File: config.mk
export PLATFORM = asap7
export DESIGN_NAME = adc_frame_dispatcher
export DESIGN_NICKNAME = d
export VERILOG_FILES = /design/src/rtl/shazam_pkg.sv /design/src/rtl/rr_free_picker.sv /design/src/rtl/adc_frame_dispatcher.sv
export SDC_FILE = /design/constraint.sdc
export NUM_CORES = 1
export LEC_CHECK = 0
export BUFFER_PORTS_ARGS = -buffer_cell BUFx2_ASAP7_75t_R
export CORE_AREA = 1 1 10.6 8.4
export CORNER = TC
export CTS_CLUSTER_SIZE = 24
export DETAILED_ROUTE_END_ITERATION = 12
export DIE_AREA = 0 0 11.6 9.4
export PLACE_DENSITY = 0.77
export SYNTH_ARGS = -nofsm -noshare
export SYNTH_HDL_FRONTEND = slang
export SYNTH_SLANG_ARGS = --single-unit
File: constraint.sdc
# times in ps, capacitances in fF
create_clock -name clk -period 410 [get_ports clk]
set_input_delay 20.5 -clock clk [delete_from_list [all_inputs] [get_ports clk]]
set_output_delay 20.5 -clock clk [all_outputs]
set_load 1 [all_outputs]
File: src/rtl/shazam_pkg.sv
// Shared FSM encoding and default parameters for the ADC frame dispatcher.
package shazam_pkg;

   typedef enum logic [1:0] {
      IDLE   = 2'd0,
      SEEK   = 2'd1,
      STREAM = 2'd2
   } state_t;

   localparam int DEF_NUM_FFT       = 4;
   localparam int DEF_FRAME_LEN     = 1024;
   localparam int DEF_ADC_W         = 12;
   localparam int DEF_OUT_W         = 16;
   localparam int DEF_OFFSET_BINARY = 1;

endpackage

File: src/rtl/rr_free_picker.sv
// Rotating-priority search for the first non-busy engine starting at 'start'.
// Purely combinational; found=0 when every engine is busy.
module rr_free_picker
   import shazam_pkg::*;
#(
   parameter int N  = DEF_NUM_FFT,
   parameter int IW = $clog2(N)
) (
   input  logic [N-1:0]  busy,
   input  logic [IW-1:0] start,
   output logic          found,
   output logic [IW-1:0] idx
);

   logic [IW:0] pos;

   always_comb begin
      found = 1'b0;
      idx   = '0;
      pos   = '0;
      for (int k = 0; k < N; k++) begin
         pos = {1'b0, start} + (IW+1)'(k);
         if (pos >= (IW+1)'(N)) begin
            pos = pos - (IW+1)'(N);
         end
         if (!found && !busy[pos[IW-1:0]]) begin
            found = 1'b1;
            idx   = pos[IW-1:0];
         end
      end
   end

endmodule

File: src/rtl/adc_frame_dispatcher.sv
// Splits a continuous ADC sample stream into FRAME_LEN frames, round-robin over free FFT engines.
// Converted sample out one cycle after sample_valid; no backpressure, samples are dropped (and counted) when all engines are busy.
module adc_frame_dispatcher
   import shazam_pkg::*;
#(
   parameter int NUM_FFT       = DEF_NUM_FFT,
   parameter int FRAME_LEN     = DEF_FRAME_LEN,
   parameter int ADC_W         = DEF_ADC_W,
   parameter int OUT_W         = DEF_OUT_W,
   parameter int OFFSET_BINARY = DEF_OFFSET_BINARY
) (
   input  logic                       clk,
   input  logic                       reset,
   input  logic                       enable,
   input  logic                       sample_valid,
   input  logic [ADC_W-1:0]           sample_data,
   input  logic [NUM_FFT-1:0]         fft_done,
   output logic [NUM_FFT-1:0]         write_active,
   output logic                       out_valid,
   output logic [OUT_W-1:0]           out_real,
   output logic [$clog2(NUM_FFT)-1:0] out_sel,
   output logic                       frame_start,
   output logic                       frame_end,
   output logic [NUM_FFT-1:0]         fft_busy,
   output logic [15:0]                overrun_count
);

   localparam int SEL_W = $clog2(NUM_FFT);
   localparam int CNT_W = $clog2(FRAME_LEN);
   localparam logic [CNT_W-1:0] LAST_CNT = CNT_W'(FRAME_LEN - 1);
   localparam logic [SEL_W-1:0] LAST_ENG = SEL_W'(NUM_FFT - 1);

   if (OUT_W < ADC_W) begin : g_bad_out_w
      $error("adc_frame_dispatcher: OUT_W must be >= ADC_W");
   end
   if (NUM_FFT < 2 || NUM_FFT > 8) begin : g_bad_num_fft
      $error("adc_frame_dispatcher: NUM_FFT must be 2..8");
   end

   state_t             state, state_nxt;
   logic [SEL_W-1:0]   cur, last_eng, start_idx, pick_idx;
   logic               pick_found;
   logic [CNT_W-1:0]   cnt;
   logic               accept, last_sample, take, drop_busy;
   logic [NUM_FFT-1:0] set_mask;
   logic signed [ADC_W-1:0] conv;

   assign start_idx = (last_eng == LAST_ENG) ? '0 : last_eng + 1'b1;

   rr_free_picker #(.N(NUM_FFT), .IW(SEL_W)) u_picker (
      .busy  (fft_busy),
      .start (start_idx),
      .found (pick_found),
      .idx   (pick_idx)
   );

   // Offset-binary to two's complement is an MSB flip; the size cast then sign-extends.
   assign conv = (OFFSET_BINARY != 0) ? signed'({~sample_data[ADC_W-1], sample_data[ADC_W-2:0]})
                                      : signed'(sample_data);

   always_ff @(posedge clk) begin
      if (reset) state <= IDLE;
      else       state <= state_nxt;
   end

   always_comb begin
      state_nxt = state;
      case (state)
         IDLE:    if (enable) state_nxt = SEEK;
         SEEK:    if (!enable) state_nxt = IDLE;
                  else if (pick_found) state_nxt = STREAM;
         STREAM:  if (last_sample) state_nxt = SEEK;
         default: state_nxt = IDLE;
      endcase
   end

   always_comb begin
      write_active = '0;
      if (state == STREAM) write_active = NUM_FFT'(1) << cur;
      accept      = (state == STREAM) && sample_valid;
      last_sample = accept && (cnt == LAST_CNT);
      take        = (state == SEEK) && enable && pick_found;
      drop_busy   = (state == SEEK) && sample_valid && !pick_found;
      set_mask    = last_sample ? (NUM_FFT'(1) << cur) : '0;
   end

   always_ff @(posedge clk) begin
      if (reset) begin
         cur           <= '0;
         last_eng      <= LAST_ENG;
         cnt           <= '0;
         fft_busy      <= '0;
         overrun_count <= '0;
         out_valid     <= 1'b0;
         out_real      <= '0;
         out_sel       <= '0;
         frame_start   <= 1'b0;
         frame_end     <= 1'b0;
      end else begin
         out_valid   <= accept;
         frame_start <= accept && (cnt == '0);
         frame_end   <= last_sample;
         if (accept) begin
            out_real <= OUT_W'(conv);
            out_sel  <= cur;
         end
         if (take) begin
            cur <= pick_idx;
            cnt <= '0;
         end else if (accept) begin
            cnt <= cnt + 1'b1;
         end
         if (last_sample) last_eng <= cur;
         // A set on frame completion wins over a same-cycle done for that engine.
         fft_busy <= (fft_busy & ~fft_done) | set_mask;
         if (drop_busy && overrun_count != 16'hFFFF) begin
            overrun_count <= overrun_count + 16'd1;
         end
      end
   end

endmodule

File: asap7_excerpts/config.mk
# Excerpt of asap7/config.mk
# The design's config.mk overrides what is set with ?=.
export DONT_USE_CELLS          = *x1p*_ASAP7* *xp*_ASAP7*
export DONT_USE_CELLS          += SDF* ICG*
export IO_PLACER_H             ?= M4
export IO_PLACER_V             ?= M5
export MIN_ROUTING_LAYER       ?= M2
export MIN_CLK_ROUTING_LAYER   ?= M4
export MAX_ROUTING_LAYER       ?= M7
File: asap7_excerpts/tech.lef
# Excerpt of asap7/lef/asap7_tech_1x_201209.lef
LAYER M1
  TYPE ROUTING ;
  DIRECTION VERTICAL ;
  PITCH 0.036 ;
  WIDTH 0.018 ;
END M1
LAYER M2
  TYPE ROUTING ;
  DIRECTION HORIZONTAL ;
  WIDTH 0.018 ;
  PITCH 0.045 0.036 ;
END M2
LAYER M3
  TYPE ROUTING ;
  DIRECTION VERTICAL ;
  PITCH 0.036 ;
  WIDTH 0.018 ;
END M3
LAYER M4
  TYPE ROUTING ;
  DIRECTION HORIZONTAL ;
  PITCH 0.048 ;
  WIDTH 0.024 ;
END M4
LAYER M5
  TYPE ROUTING ;
  DIRECTION VERTICAL ;
  PITCH 0.048 ;
  WIDTH 0.024 ;
END M5
LAYER M6
  TYPE ROUTING ;
  DIRECTION HORIZONTAL ;
  PITCH 0.064 ;
  WIDTH 0.032 ;
END M6
LAYER M7
  TYPE ROUTING ;
  DIRECTION VERTICAL ;
  PITCH 0.064 ;
  WIDTH 0.032 ;
  TYPE ROUTING ;
  DIRECTION VERTICAL ;
END M7
# Excerpt of asap7/lef/asap7sc7p5t_28_R_1x_220121a.lef
SITE asap7sc7p5t
  CLASS CORE ;
  SIZE 0.054 BY 0.270 ;
END asap7sc7p5t
File: asap7_excerpts/setRC.tcl
# Excerpt of asap7/setRC.tcl
# kohm/um and fF/um, for estimates until the routed wires are extracted.
set_layer_rc -layer M2 -resistance 4.62311E-02 -capacitance 1.84542E-01
set_layer_rc -layer M3 -resistance 3.63251E-02 -capacitance 1.53955E-01
set_layer_rc -layer M4 -resistance 2.03083E-02 -capacitance 1.89434E-01
set_layer_rc -layer M5 -resistance 1.93005E-02 -capacitance 1.71593E-01
set_layer_rc -layer M6 -resistance 1.18619E-02 -capacitance 1.76146E-01
set_layer_rc -layer M7 -resistance 1.25311E-02 -capacitance 1.47030E-01
set_wire_rc -signal -resistance 3.23151E-02 -capacitance 1.73323E-01
set_wire_rc -clock -resistance 5.13971E-02 -capacitance 1.44549E-01
File: asap7_excerpts/cells.lib
/* Excerpt of the cell library that the flow read, with its values unchanged. Cells: for some kinds
   of gate, the type with the most instances after synthesis of run 1. Some cells of the worst setup
   path after synthesis of run 1 are included. Some of that path's arcs have their delay table, in
   full. All files have the units and conditions of the first. Other cells, attributes and tables
   are omitted. */
/* asap7/lib/NLDM/asap7sc7p5t_INVBUF_RVT_TT_nldm_220122.lib.gz */
library (asap7sc7p5t_INVBUF_RVT_TT_nldm_211120) {
  delay_model : table_lookup;
  capacitive_load_unit (1,ff);
  leakage_power_unit : "1pW";
  time_unit : "1ps";
  voltage_unit : "1V";
  nom_temperature : 25;
  nom_voltage : 0.7;
  operating_conditions (PVT_0P7V_25C) {
    process : 1;
    temperature : 25;
    voltage : 0.7;
  }
  lu_table_template (delay_template_7x7_x1) {
    variable_1 : input_net_transition;
    variable_2 : total_output_net_capacitance;
  }
  cell (BUFx3_ASAP7_75t_R) {
    area : 0.08748;
    pin (Y) {
      direction : output;
      function : "A";
      max_capacitance : 92.16;
      timing () {
        related_pin : "A";
        timing_sense : positive_unate;
        timing_type : combinational;
        cell_fall (delay_template_7x7_x1) {
          index_1 ("5, 10, 20, 40, 80, 160, 320");
          index_2 ("1.44, 2.88, 5.76, 11.52, 23.04, 46.08, 92.16");
          values ( \
            "16.6395, 18.8667, 22.6254, 29.2754, 41.9648, 67.0208, 116.975", \
            "18.3329, 20.5664, 24.3236, 30.9962, 43.6936, 68.7655, 118.733", \
            "22.0225, 24.2364, 27.9728, 34.4761, 47.1618, 72.2073, 122.171", \
            "28.2286, 30.5576, 34.4179, 41.1153, 53.6814, 78.6843, 128.637", \
            "36.802, 39.3076, 43.3931, 50.3196, 63.009, 88.0221, 137.98", \
            "48.5232, 51.374, 55.7983, 62.9923, 75.8811, 100.929, 150.946", \
            "64.3952, 67.6884, 72.6856, 80.5673, 93.6845, 118.575, 168.232" \
          );
        }
      }
    }
    pin (A) {
      direction : input;
      capacitance : 0.62959;
    }
  }
  cell (INVx1_ASAP7_75t_R) {
    area : 0.04374;
    leakage_power () {
      value : 51.1588;
    }
    pin (Y) {
      direction : output;
      function : "!A";
      max_capacitance : 46.08;
    }
    pin (A) {
      direction : input;
      capacitance : 0.619928;
    }
  }
}
/* asap7/lib/NLDM/asap7sc7p5t_SEQ_RVT_TT_nldm_220123.lib */
library (asap7sc7p5t_SEQ_RVT_TT_nldm_220123) {
  lu_table_template (delay_template_7x7) {
    variable_1 : input_net_transition;
    variable_2 : total_output_net_capacitance;
  }
  cell (DFFHQNx1_ASAP7_75t_R) {
    area : 0.2916;
    leakage_power () {
      value : 229.737;
    }
    pin (QN) {
      direction : output;
      function : "IQN";
      max_capacitance : 46.08;
      timing () {
        related_pin : "CLK";
        timing_sense : non_unate;
        timing_type : rising_edge;
        cell_fall (delay_template_7x7) {
          index_1 ("5, 10, 20, 40, 80, 160, 320");
          index_2 ("0.72, 1.44, 2.88, 5.76, 11.52, 23.04, 46.08");
          values ( \
            "45.3965, 50.6291, 58.9449, 71.3712, 92.0028, 130.155, 205.035", \
            "47.1353, 52.3665, 60.6831, 73.1098, 93.7363, 131.906, 206.78", \
            "50.4067, 55.6394, 63.9543, 76.3841, 97.0178, 135.181, 210.049", \
            "56.0443, 61.2689, 69.5821, 82.014, 102.663, 140.816, 215.688", \
            "63.7522, 69.0054, 77.3232, 89.7627, 110.403, 148.556, 223.446", \
            "74.2208, 79.4393, 87.7537, 100.194, 120.85, 159.017, 233.905", \
            "88.24, 93.4425, 101.744, 114.199, 134.848, 173.039, 247.907" \
          );
        }
      }
    }
    pin (CLK) {
      direction : input;
      capacitance : 0.474736;
    }
    pin (D) {
      direction : input;
      capacitance : 0.558822;
    }
    ff (IQN,IQNN) {
      clocked_on : "CLK";
      next_state : "!D";
    }
  }
}
/* asap7/lib/NLDM/asap7sc7p5t_SIMPLE_RVT_TT_nldm_211120.lib.gz */
library (asap7sc7p5t_SIMPLE_RVT_TT_nldm_211120) {
  cell (NAND2x1_ASAP7_75t_R) {
    area : 0.08748;
    leakage_power () {
      value : 91.2355;
    }
    pin (Y) {
      direction : output;
      function : "(!A) + (!B)";
      max_capacitance : 46.08;
    }
    pin (A) {
      direction : input;
      capacitance : 0.990183;
    }
    pin (B) {
      direction : input;
      capacitance : 0.990331;
    }
  }
}
* Use of the excerpt's cells after synthesis of run 1
Cells by type:
- DFFHQNx1 | number 53, total area 15.455 um^2
- INVx1 | number 47, total area 2.056 um^2
- NAND2x1 | number 26, total area 2.274 um^2
- BUFx3 | number 1, total area 0.087 um^2
- other types (25) | number 165, total area 16.767 um^2
- total | number 292, total area 36.640 um^2

* Worst setup path after synthesis of run 1, arc by arc
OpenSTA, ideal clock, no wires.
Start of the path: kind flip-flop to flip-flop, clock arrival at the launching flip-flop 0.0 ps
Arc by arc:
- DFFHQNx1 | arc CLK->QN, transitions rise->fall, slew at the input 0.0 ps, load capacitance 3.71 fF, arc delay 60.8 ps
- OR3x1 | arc A->Y, transitions fall->fall, slew at the input 40.2 ps, load capacitance 0.57 fF, arc delay 34.4 ps
- OR4x1 | arc D->Y, transitions fall->fall, slew at the input 11.7 ps, load capacitance 0.53 fF, arc delay 36.9 ps
- BUFx2 | arc A->Y, transitions fall->fall, slew at the input 13.2 ps, load capacitance 5.18 fF, arc delay 28.6 ps
- OR5x1 | arc C->Y, transitions fall->fall, slew at the input 21.8 ps, load capacitance 0.63 fF, arc delay 45.9 ps
- BUFx3 | arc A->Y, transitions fall->fall, slew at the input 15.6 ps, load capacitance 7.13 fF, arc delay 27.9 ps
- OR3x1 | arc C->Y, transitions fall->fall, slew at the input 20.5 ps, load capacitance 0.96 fF, arc delay 32.5 ps
- AOI21x1 | arc A2->Y, transitions fall->rise, slew at the input 14.4 ps, load capacitance 0.56 fF, arc delay 12.0 ps
End of the path: arrival time 279.1 ps, data required time 388.4 ps, setup slack 109.4 ps

==> qor.yml, run 1 <==
cts_setup_buffers: 0
status: "completed"
cts-root-buf: "BUFx2"
finalCritPeriodShare_pct: 84.4
grt_pass1_vias: 2567
power_density_mw_per_mm2: 6260
dieArea_sq_um: 109
final_common_cell: "BUFx2"
cts_buffer_depth: 2
n_fill_cell: 369
first_iter_violations: 46
wire_per_inst_microns: 1.55
n_antenna_cell: 0
syn_area_sq_um: 36.6
clk_pin_slew_ps: 49
cts_made_buffers: 5
p_clk_share_pct: 37.4
rsz0062_at_grt: "no"
syn_inst: 292
fin_skew_ps: 6.09
syn_area_per_cell_sq_um: 0.125
p_sw_mw: 0.0607
setup_viol: 0
antenna_left: 0
min_period_ps: 346
ir_drop_mv: 2.36
portBuffers: 64
core_area_sq_um: 69.7
clock_sinks: 53
sw_frac_of_total_pct: 21.4
wl_microns: 674
regArea_sq_um: 15.5
clock.fmax_mhz: 2890
grt_pass1_wl_microns: 1110
vias: 2783
multi_input_area_sq_um: 17.7
fin_cells: 436
worst_pin_slew_ps: 86.3
crit_top_cell: "OR3x1"
crit_chain: "OR3x1 -> OR4x1 -> OR5x1 -> OR3x1 -> AOI21x1 -> BUFx2"
async_reset_ff_share_pct: 0
place.gp.congestion: 0.533
dr.pass1.iters: 2
pwr-share-comb_pct: 7.4
hold_viol_final: 0
reg2reg_slack_ps: 64
p_int_mw: 0.223
syn-num-nets: 312
cap_viol_max_count: 0
viasPerCell: 6.38
cts_tree: "built"
yosys-top-cells-area: "DFFHQNx1 42%, OA211x2 6.7%, NAND2x1 6.2%"
yosys_warnings: 1
power.static_leakage_nw: 44.3
setup-tns-final_ps: 0
die_x_microns: 11.6
finalMaxSlewViolations: 0
end_kind: "flop"
ys_seq_area_share_pct: 42.2
arrival_ps: 394
synth-seq-cells: 53
synthDominantCellAreaShare_pct: 42.2
fp-row-count: 27
grt-ovfl-total: 0
initial_core_util_pct: 52.6
maxSlewHeadroom_pct: 73.0
grt.total_usage_pct: 7.64
die_h_microns: 9.40
synth_cell_types: 29
cp_slowest_stage_delay_ps: 84
synth_top_cell_by_area: "DFFHQNx1"
sequentialPowerShare_pct: 55.2
hold_class: "in2reg"
clock_latency_ps: 59
final_cell_mix: "102 x BUFx2, 53 x DFFHQNx1, 47 x INVx1, 26 x NAND2x1, 22 x OR3x1"
post_route_cells_drive_above_1_share_pct: 41.4
dp_cells: 395
cp.required_ps: 458
critPathMaxFanout: 10
critPathKind: "reg2reg"
drc: 0
grt_max_degree: 31
final_nets: 401
crit_path_top_delay_cell: "OR5x1"
place_hpwl_microns: 488
startpoint_type: "flop"
fin_hold_ws_ps: 2.74
area_delta_synth_final_pct: 23.6
htree_levels: 2
synthFlopType: "DFFHQNx1"
ios: 65
## critical path: cells and delay by family (launching register included)
kind / cells / cell delay (ps)
AND/OR/NAND/NOR: 4 / 223
flip-flops: 1 / 76
AO/OA/AOI/OAI: 1 / 13
buffers and inverters: 1 / 21
## kinds of logic (layout without fill, tap and decap cells)
kind of cell | after synthesis | count (layout) | share of synthesized area [%]
flops | 53 | 53 | 42.2
buf+inv | 64 | 154 | 9.43
xor+xnor | 5 | 5 | 2.19
simple gates | 114 | 114 | 29.0
compound gates | 56 | 56 | 17.2
## per-stage QoR
step / cell area [sq um] / power [mW] / worst slack (ps) / util (%)
6_report: 45.3 / 0.283 / 63.9 / 65.0
4_1_cts: 44.8 / 0.282 / 66.8 / 64.2
3_3_place_gp: 41.7 / 0.180 / 95.7 / 59.8
5_1_grt: 45.3 / 0.288 / 54.1 / 65.0
2_1_floorplan: 36.6 / 0.174 / 109 / -
3_5_place_dp: 41.7 / 0.180 / 91.6 / 59.8
## power groups by stage
stage,registers [mW],logic (mW),clock network [mW]
floorplan,0.163,0.0108,0
global placement,0.164,0.0162,0
detailed placement,0.164,0.0164,0
CTS,0.156,0.0200,0.106
global route,0.157,0.0222,0.110
finish,0.156,0.0209,0.106
## repair_timing
item	CTS	global route
hold buffers	26	7
endpoints found under the hold margin	22	7
resized for setup	0	0
endpoints found under the setup margin	0	0
## layer usage
metal | track usage [%] | vias up | wire length [microns]
M4 | 2.56 | 38 | 58
M2 | 18.2 | 1441 | 282
M1 | - | 1160 | -
M5 | 2.52 | 0 | 28
M3 | 14.1 | 144 | 304
M7 | 0 | - | 0
M6 | 0 | 0 | 0
## flip-flops by register name, summed over array words and instances (netlist names)
register / count
state: 2
frame_end: 1
cnt: 10
out_real: 12
frame_start: 1
out_sel: 2
last_eng: 2
overrun_count: 16
cur: 2
fft_busy: 4
out_valid: 1
## cell type report
cell class,count,area share (%)
sequential,53,34.1
clock buffer,8,2.67
tap,54,3.48
multi-input combinational,175,39.2
timing repair buffer,99,16.0
inverter,47,4.54
## cell usage after synthesis (2+ instances only)
master	n
OA211x2	21
AND3x2	2
NAND2x1	26
AO21x1	8
INVx1	47
AND2x2	5
XOR2x2	3
OR5x1	3
OR2x2	10
NOR2x1	6
NOR3x1	3
XNOR2x2	2
DFFHQNx1	53
AOI21x1	7
BUFx6f	2
OR3x1	22
OA21x2	5
AND4x1	3
AND3x1	17
BUFx2	14
OAI21x1	13
OR4x1	13
## path summary, 6_finish.rpt
kind / start / endpoint / cells past startpoint
min reg2reg: overrun_count[15]$_SDFFE_PP0P_ / overrun_count[15]$_SDFFE_PP0P_ / 1
min: sample_data[0] / out_real[0]$_SDFFE_PP0P_ / 3
max: cnt[0]$_SDFFE_PP0P_ / fft_busy[3]$_SDFF_PP0_ / 6
max reg2reg: cnt[0]$_SDFFE_PP0P_ / fft_busy[3]$_SDFF_PP0_ / 6
Note: power is estimated with default switching activity, not from simulation.
==> run 2: changes to the inputs <==
--- a/config.mk
+++ b/config.mk
@@ -6,12 +6,12 @@
 export NUM_CORES = 1
 export LEC_CHECK = 0
 export BUFFER_PORTS_ARGS = -buffer_cell BUFx2_ASAP7_75t_R
-export CORE_AREA = 1 1 10.6 8.4
+export CORE_AREA = 1 1 11.1 8.8
 export CORNER = TC
 export CTS_CLUSTER_SIZE = 24
 export DETAILED_ROUTE_END_ITERATION = 12
-export DIE_AREA = 0 0 11.6 9.4
-export PLACE_DENSITY = 0.77
+export DIE_AREA = 0 0 12.1 9.8
+export PLACE_DENSITY = 0.73
 export SYNTH_ARGS = -nofsm -noshare
 export SYNTH_HDL_FRONTEND = slang
 export SYNTH_SLANG_ARGS = --single-unit
==> constraint.sdc (replaced) <==
# times in ps, capacitances in fF
create_clock -name clk -period 294 [get_ports clk]
set_input_delay 14.7 -clock clk [delete_from_list [all_inputs] [get_ports clk]]
set_output_delay 14.7 -clock clk [all_outputs]
set_load 1 [all_outputs]
==> qor.yml, run 2 (same netlist as run 1, synthesis figures left out) <==
status: "completed"
grt_max_degree: 18  # -42%
dieArea_sq_um: 119  # +8.7%
portBuffers: 64  # unchanged
final_cell_mix: "105 x BUFx2, 53 x DFFHQNx1, 47 x INVx1, 30 x BUFx3, 26 x NAND2x1"
core_area_sq_um: 75.9  # +9.0%
critPathMaxFanout: 8  # -2
cap_viol_max_count: 0  # unchanged
area_delta_synth_final_pct: 30.2
min_period_ps: 282  # -63.6 ps
p_clk_share_pct: 32.8  # -4.6 points
fin_ws_ps: 11.5  # -52.4 ps
regArea_sq_um: 15.5  # unchanged
ios: 65  # unchanged
drc: 0  # unchanged
wl_microns: 718  # +6.5%
multi_input_area_sq_um: 17.7  # about the same
cts_buffer_depth: 2  # unchanged
first_iter_violations: 68  # +48%
die_x_microns: 12.1  # +4.3%
hold_end: "fft_busy[1]$_SDFF_PP0_"
cts_made_buffers: 5  # unchanged
post-place-ws_ps: 11.0  # -80.6 ps
wire_per_inst_microns: 1.53  # -0.76%
antenna_left: 0  # unchanged
post-route-util_pct: 62.8  # -2.1 points
p_int_mw: 0.291  # +31%
power.static_leakage_nw: 49.4  # +11%
setup_viol: 0  # unchanged
p_sw_mw: 0.0829  # +37%
arrival_ps: 348  # -46 ps
clock.fmax_mhz: 3540  # +23%
setup-tns-final_ps: 0  # unchanged
die_h_microns: 9.80  # +4.3%
largest_reg_flops: 16  # unchanged
startpoint_type: "flop"
rr_worst_depth: 5  # -1
rr_startpoint: "fft_busy[0]$_SDFF_PP0_"
place.gp.congestion: 0.530  # -0.56%
grt.total_usage_pct: 7.59  # -0.048 points
maxSlewHeadroom_pct: 68.6  # -4.4 points
sw_frac_of_total_pct: 22.2  # +0.76 points
viasPerCell: 6.26  # -1.9%
clk_pin_slew_ps: 46  # -2 ps
cts_tree: "built"
reg2reg_slack_ps: 12  # -52 ps
clock_sinks: 53  # unchanged
htree_levels: 2  # unchanged
fin_skew_ps: 6.93  # +0.834 ps
place_hpwl_microns: 531  # +8.9%
rsz0062_at_grt: "no"
grt-ovfl-total: 0  # unchanged
end_kind: "flop"
worst_pin_slew_ps: 100  # +14.1 ps
reg2reg_to: "overrun_count[13]$_SDFFE_PP0P_"
dr.pass1.iters: 2  # unchanged
initial_core_util_pct: 48.3  # -4.3 points
final_common_cell: "BUFx2"
pwr-share-comb_pct: 9.0  # +1.6 points
clock_latency_ps: 58  # about the same
n_fill_cell: 405  # +9.8%
critPathKind: "reg2reg"
min-delay-start: "fft_done[1]"
power_density_mw_per_mm2: 7840  # +25%
cp.required_ps: 359  # -99 ps
post_route_cells_drive_above_1_share_pct: 45.9  # +4.5 points
final_nets: 432  # +7.7%
top_register: "overrun_count"
ir_drop_mv: 3.13  # +33%
grt_pass1_vias: 2748  # +7.1%
finalCritPeriodShare_pct: 96.1  # +12 points
hold_depth: 5  # +2
reg_top3: "overrun_count (16), out_real (12), cnt (10)"
grt_pass1_wl_microns: 1210  # +8.3%
cts-root-buf: "BUFx2"
fp-row-count: 28  # +3.7%
n_antenna_cell: 0  # unchanged
hold_viol_final: 0  # unchanged
vias: 2931  # +5.3%
finalMaxSlewViolations: 0  # unchanged
hold_class: "in2reg"
sequentialPowerShare_pct: 58.2  # +3.0 points
[run 2: cell types whose count changed in the layout (fill, tap and decap cells not counted), sizes merged]
| cell | change |
|---|---|
| BUF | +30 |
[run 2: per-layer routing]
layer | GRT usage (%) | vias up | routed length (microns)
M1 | - | 1221 | -
M2 | 18.7 | 1519 | 315
M3 | 13.7 | 157 | 313
M4 | 2.34 | 34 | 62
M5 | 2.44 | 0 | 26
M6 | 0 | 0 | 0
M7 | 0 | - | 0
[run 2: how the worst max path moves through the flow]
stage / startpoint / to / slack (ps) / depth (start not counted)
4_1_cts: cnt[1]$_SDFFE_PP0P_ / fft_busy[0]$_SDFF_PP0_ / 4 / 5
3_3_place_gp: cnt[0]$_SDFFE_PP0P_ / fft_busy[3]$_SDFF_PP0_ / 16 / 5
5_1_grt: cnt[1]$_SDFFE_PP0P_ / fft_busy[0]$_SDFF_PP0_ / 5 / 5
3_5_place_dp: cnt[0]$_SDFFE_PP0P_ / fft_busy[0]$_SDFF_PP0_ / 11 / 5
2_1_floorplan: fft_busy[3]$_SDFF_PP0_ / overrun_count[13]$_SDFFE_PP0P_ / -2 / 6
6_report: fft_busy[0]$_SDFF_PP0_ / overrun_count[13]$_SDFFE_PP0P_ / 12 / 5
[run 2: area by class of cell]
type / count / area share, %
Tap cell: 56 / 3.42
Timing Repair Buffer: 130 / 20.8
Clock buffer: 7 / 1.92
Sequential cell: 53 / 32.4
Inverter: 47 / 4.31
Multi-Input combinational cell: 175 / 37.2
[run 2: repair_timing]
action,4_1_cts,5_1_grt
hold buffers,35,1
hold endpoints to repair,20,1
setup endpoints to repair,0,4
resized for setup,0,1
setup buffers,0,0
[run 2: power by group through the flow]
stage	Combinational, mW	Sequential [mW]	Clock, mW
after floorplan	0.0150	0.228	0
after global placement	0.0253	0.228	0
after detailed placement	0.0253	0.228	0
after CTS	0.0332	0.218	0.124
after global routing	0.0352	0.218	0.131
final	0.0335	0.218	0.123
[run 2: critical path, cell delays in order, from the launching register on]
cell,delay (ps)
DFFHQNx1,66
OR4x1,45
OR3x2,44
OR4x1,61
OR5x1,53
AND3x2,19
[run 2: through the flow]
stage	power, mW	std cells	hold slack (ps)	cell area, sq um
after floorplan	0.243	292	13.8	36.7
after global placement	0.253	425	44.6	44.2
after global routing	0.384	468	2.05	47.7
after detailed placement	0.253	425	44.5	44.2
after CTS	0.375	467	0.311	47.6
final	0.374	468	4.23	47.7
==> run 3: changes to the inputs <==
--- a/config.mk
+++ b/config.mk
@@ -6,12 +6,13 @@
 export NUM_CORES = 1
 export LEC_CHECK = 0
 export BUFFER_PORTS_ARGS = -buffer_cell BUFx2_ASAP7_75t_R
-export CORE_AREA = 1 1 11.1 8.8
+export CORE_AREA = 1.2 1.2 11.1 8.9
 export CORNER = TC
+export CTS_BUF_LIST = BUFx8_ASAP7_75t_R
 export CTS_CLUSTER_SIZE = 24
 export DETAILED_ROUTE_END_ITERATION = 12
-export DIE_AREA = 0 0 12.1 9.8
-export PLACE_DENSITY = 0.73
+export DIE_AREA = 0 0 12.3 10.1
+export PLACE_DENSITY = 0.84
 export SYNTH_ARGS = -nofsm -noshare
 export SYNTH_HDL_FRONTEND = slang
 export SYNTH_SLANG_ARGS = --single-unit
==> qor.yml, run 3 (same netlist as run 1, synthesis figures left out) <==
critPathKind: "reg2reg"
dieArea_sq_um: 124  # +4.8%
place_hpwl_microns: 564  # +6.2%
fin_ws_ps: 11.2  # -0.306 ps
rr_worst_depth: 5  # unchanged
setup-tns-final_ps: 0  # unchanged
cts-root-buf: "BUFx8"
setup_viol: 0  # unchanged
ios: 65  # unchanged
end_kind: "flop"
clock.fmax_mhz: 3540  # -0.11%
finalMaxSlewViolations: 0  # unchanged
initial_core_util_pct: 51.1  # +2.9 points
fin_skew_ps: 2.99  # -3.94 ps
power_density_mw_per_mm2: 8450  # +7.8%
clock_latency_ps: 49  # -9 ps
cts_setup_buffers: 0  # unchanged
violations: "hold timing"
vias: 2848  # -2.8%
design_area_sq_um: 46.1  # -3.4%
fp-row-count: 27  # -3.6%
grt-ovfl-total: 0  # unchanged
largest_reg_flops: 16  # unchanged
status: "complete, but fails checks"
maxSlewHeadroom_pct: 73.9  # +5.3 points
power.static_leakage_nw: 47.6  # -3.5%
dp_cells: 418  # -1.6%
clock_sinks: 53  # unchanged
hold_class: "in2reg"
grt_pass1_vias: 2620  # -4.7%
area_delta_synth_final_pct: 25.8
fin_hold_ws_ps: -0.0224  # -4.25 ps
worst_pin_slew_ps: 83.5  # -16.9 ps
cts_made_buffers: 5  # unchanged
die_x_microns: 12.3  # +1.7%
hold_depth: 3  # -2
cts_hold_buffers: 16  # -54%
cp.required_ps: 342  # -17 ps
final_nets: 407  # -5.8%
rsz0062_at_grt: "no"
arrival_ps: 331  # -17 ps
hold_viol_final: 1  # +1
antenna_left: 0  # unchanged
grt_pass1_wl_microns: 1150  # -4.3%
clk_pin_slew_ps: 19  # -27 ps
startpoint_type: "flop"
grt.total_usage_pct: 7.02  # -0.57 points
drc: 0  # unchanged
cts_tree: "built"
n_antenna_cell: 0  # unchanged
post_route_cells_drive_above_1_share_pct: 42.3  # -3.6 points
wl_microns: 719  # +0.14%
cap_viol_max_count: 0  # unchanged
final_common_cell: "BUFx2"
fin_cells: 442  # -5.6%
final_cell_mix: "80 x BUFx2, 53 x DFFHQNx1, 47 x INVx1, 26 x NAND2x1, 24 x BUFx3"
power.total_mw: 0.389  # +4.1%
viasPerCell: 6.44  # +2.9%
reg2reg_slack_ps: 11  # about the same
first_iter_violations: 51  # -25%
cts-resized-gates: 0  # unchanged
die_h_microns: 10.1  # +3.1%
post-place-ws_ps: 13.5  # +2.53 ps
cts_buffer_depth: 2  # unchanged
htree_levels: 2  # unchanged
reg_top3: "overrun_count (16), out_real (12), cnt (10)"
critPathMaxFanout: 8  # unchanged
portBuffers: 64  # unchanged
wire_per_inst_microns: 1.63  # +6.0%
finalCritPeriodShare_pct: 96.2  # +0.10 points
place.gp.congestion: 0.528  # -0.34%
min_period_ps: 283  # +0.306 ps
top_register: "overrun_count"
dpl-instance-area_sq_um: 43.7  # -0.99%
post-route-util_pct: 64.3  # +1.5 points
ir_drop_mv: 3.80  # +21%
core_area_sq_um: 71.6  # -5.6%
grt_max_degree: 29  # +11
dr.pass1.iters: 3  # +1
-- run 3: final timing paths --
path                                                startpoint                             end
worst min register to register  overrun_count[15]$_SDFFE_PP0P_  overrun_count[15]$_SDFFE_PP0P_
worst min-delay path                           sample_data[11]       out_real[11]$_SDFFE_PP0P_
worst max register to register          fft_busy[0]$_SDFF_PP0_  overrun_count[13]$_SDFFE_PP0P_
worst max-delay path                    fft_busy[0]$_SDFF_PP0_  overrun_count[13]$_SDFFE_PP0P_
-- run 3: layer usage --
layer | GRT usage [%] | up-vias | wire [microns]
M7 | 0 | - | 0
M6 | 0 | 0 | 0
M5 | 1.67 | 0 | 21
M4 | 2.16 | 28 | 88
M3 | 13.5 | 189 | 327
M2 | 16.7 | 1459 | 282
M1 | - | 1172 | -
-- run 3: where the power goes --
| part | leakage [nW] | switching [mW] | total [mW] | internal [mW] |
|---|---|---|---|---|
| clock network | 1.61 | 0.0692 | 0.142 | 0.0726 |
| registers | 11.6 | 0.00262 | 0.220 | 0.217 |
| logic | 34.4 | 0.0135 | 0.0280 | 0.0144 |
-- run 3: critical path: stages (launching register included) --
cell	delay, ps
DFFHQNx1	59
OR4x1	45
OR3x2	44
OR4x1	60
OR5x1	53
AND3x2	20
-- run 3: layout make-up --
type,instances,area [sq um]
Clock buffer,6,1.05
Clock inverter,2,0.160
Fill cell,352,25.5
Inverter,47,2.06
Multi-Input combinational cell,175,17.7
Sequential cell,53,15.5
Tap cell,54,1.57
Timing Repair Buffer,105,8.08
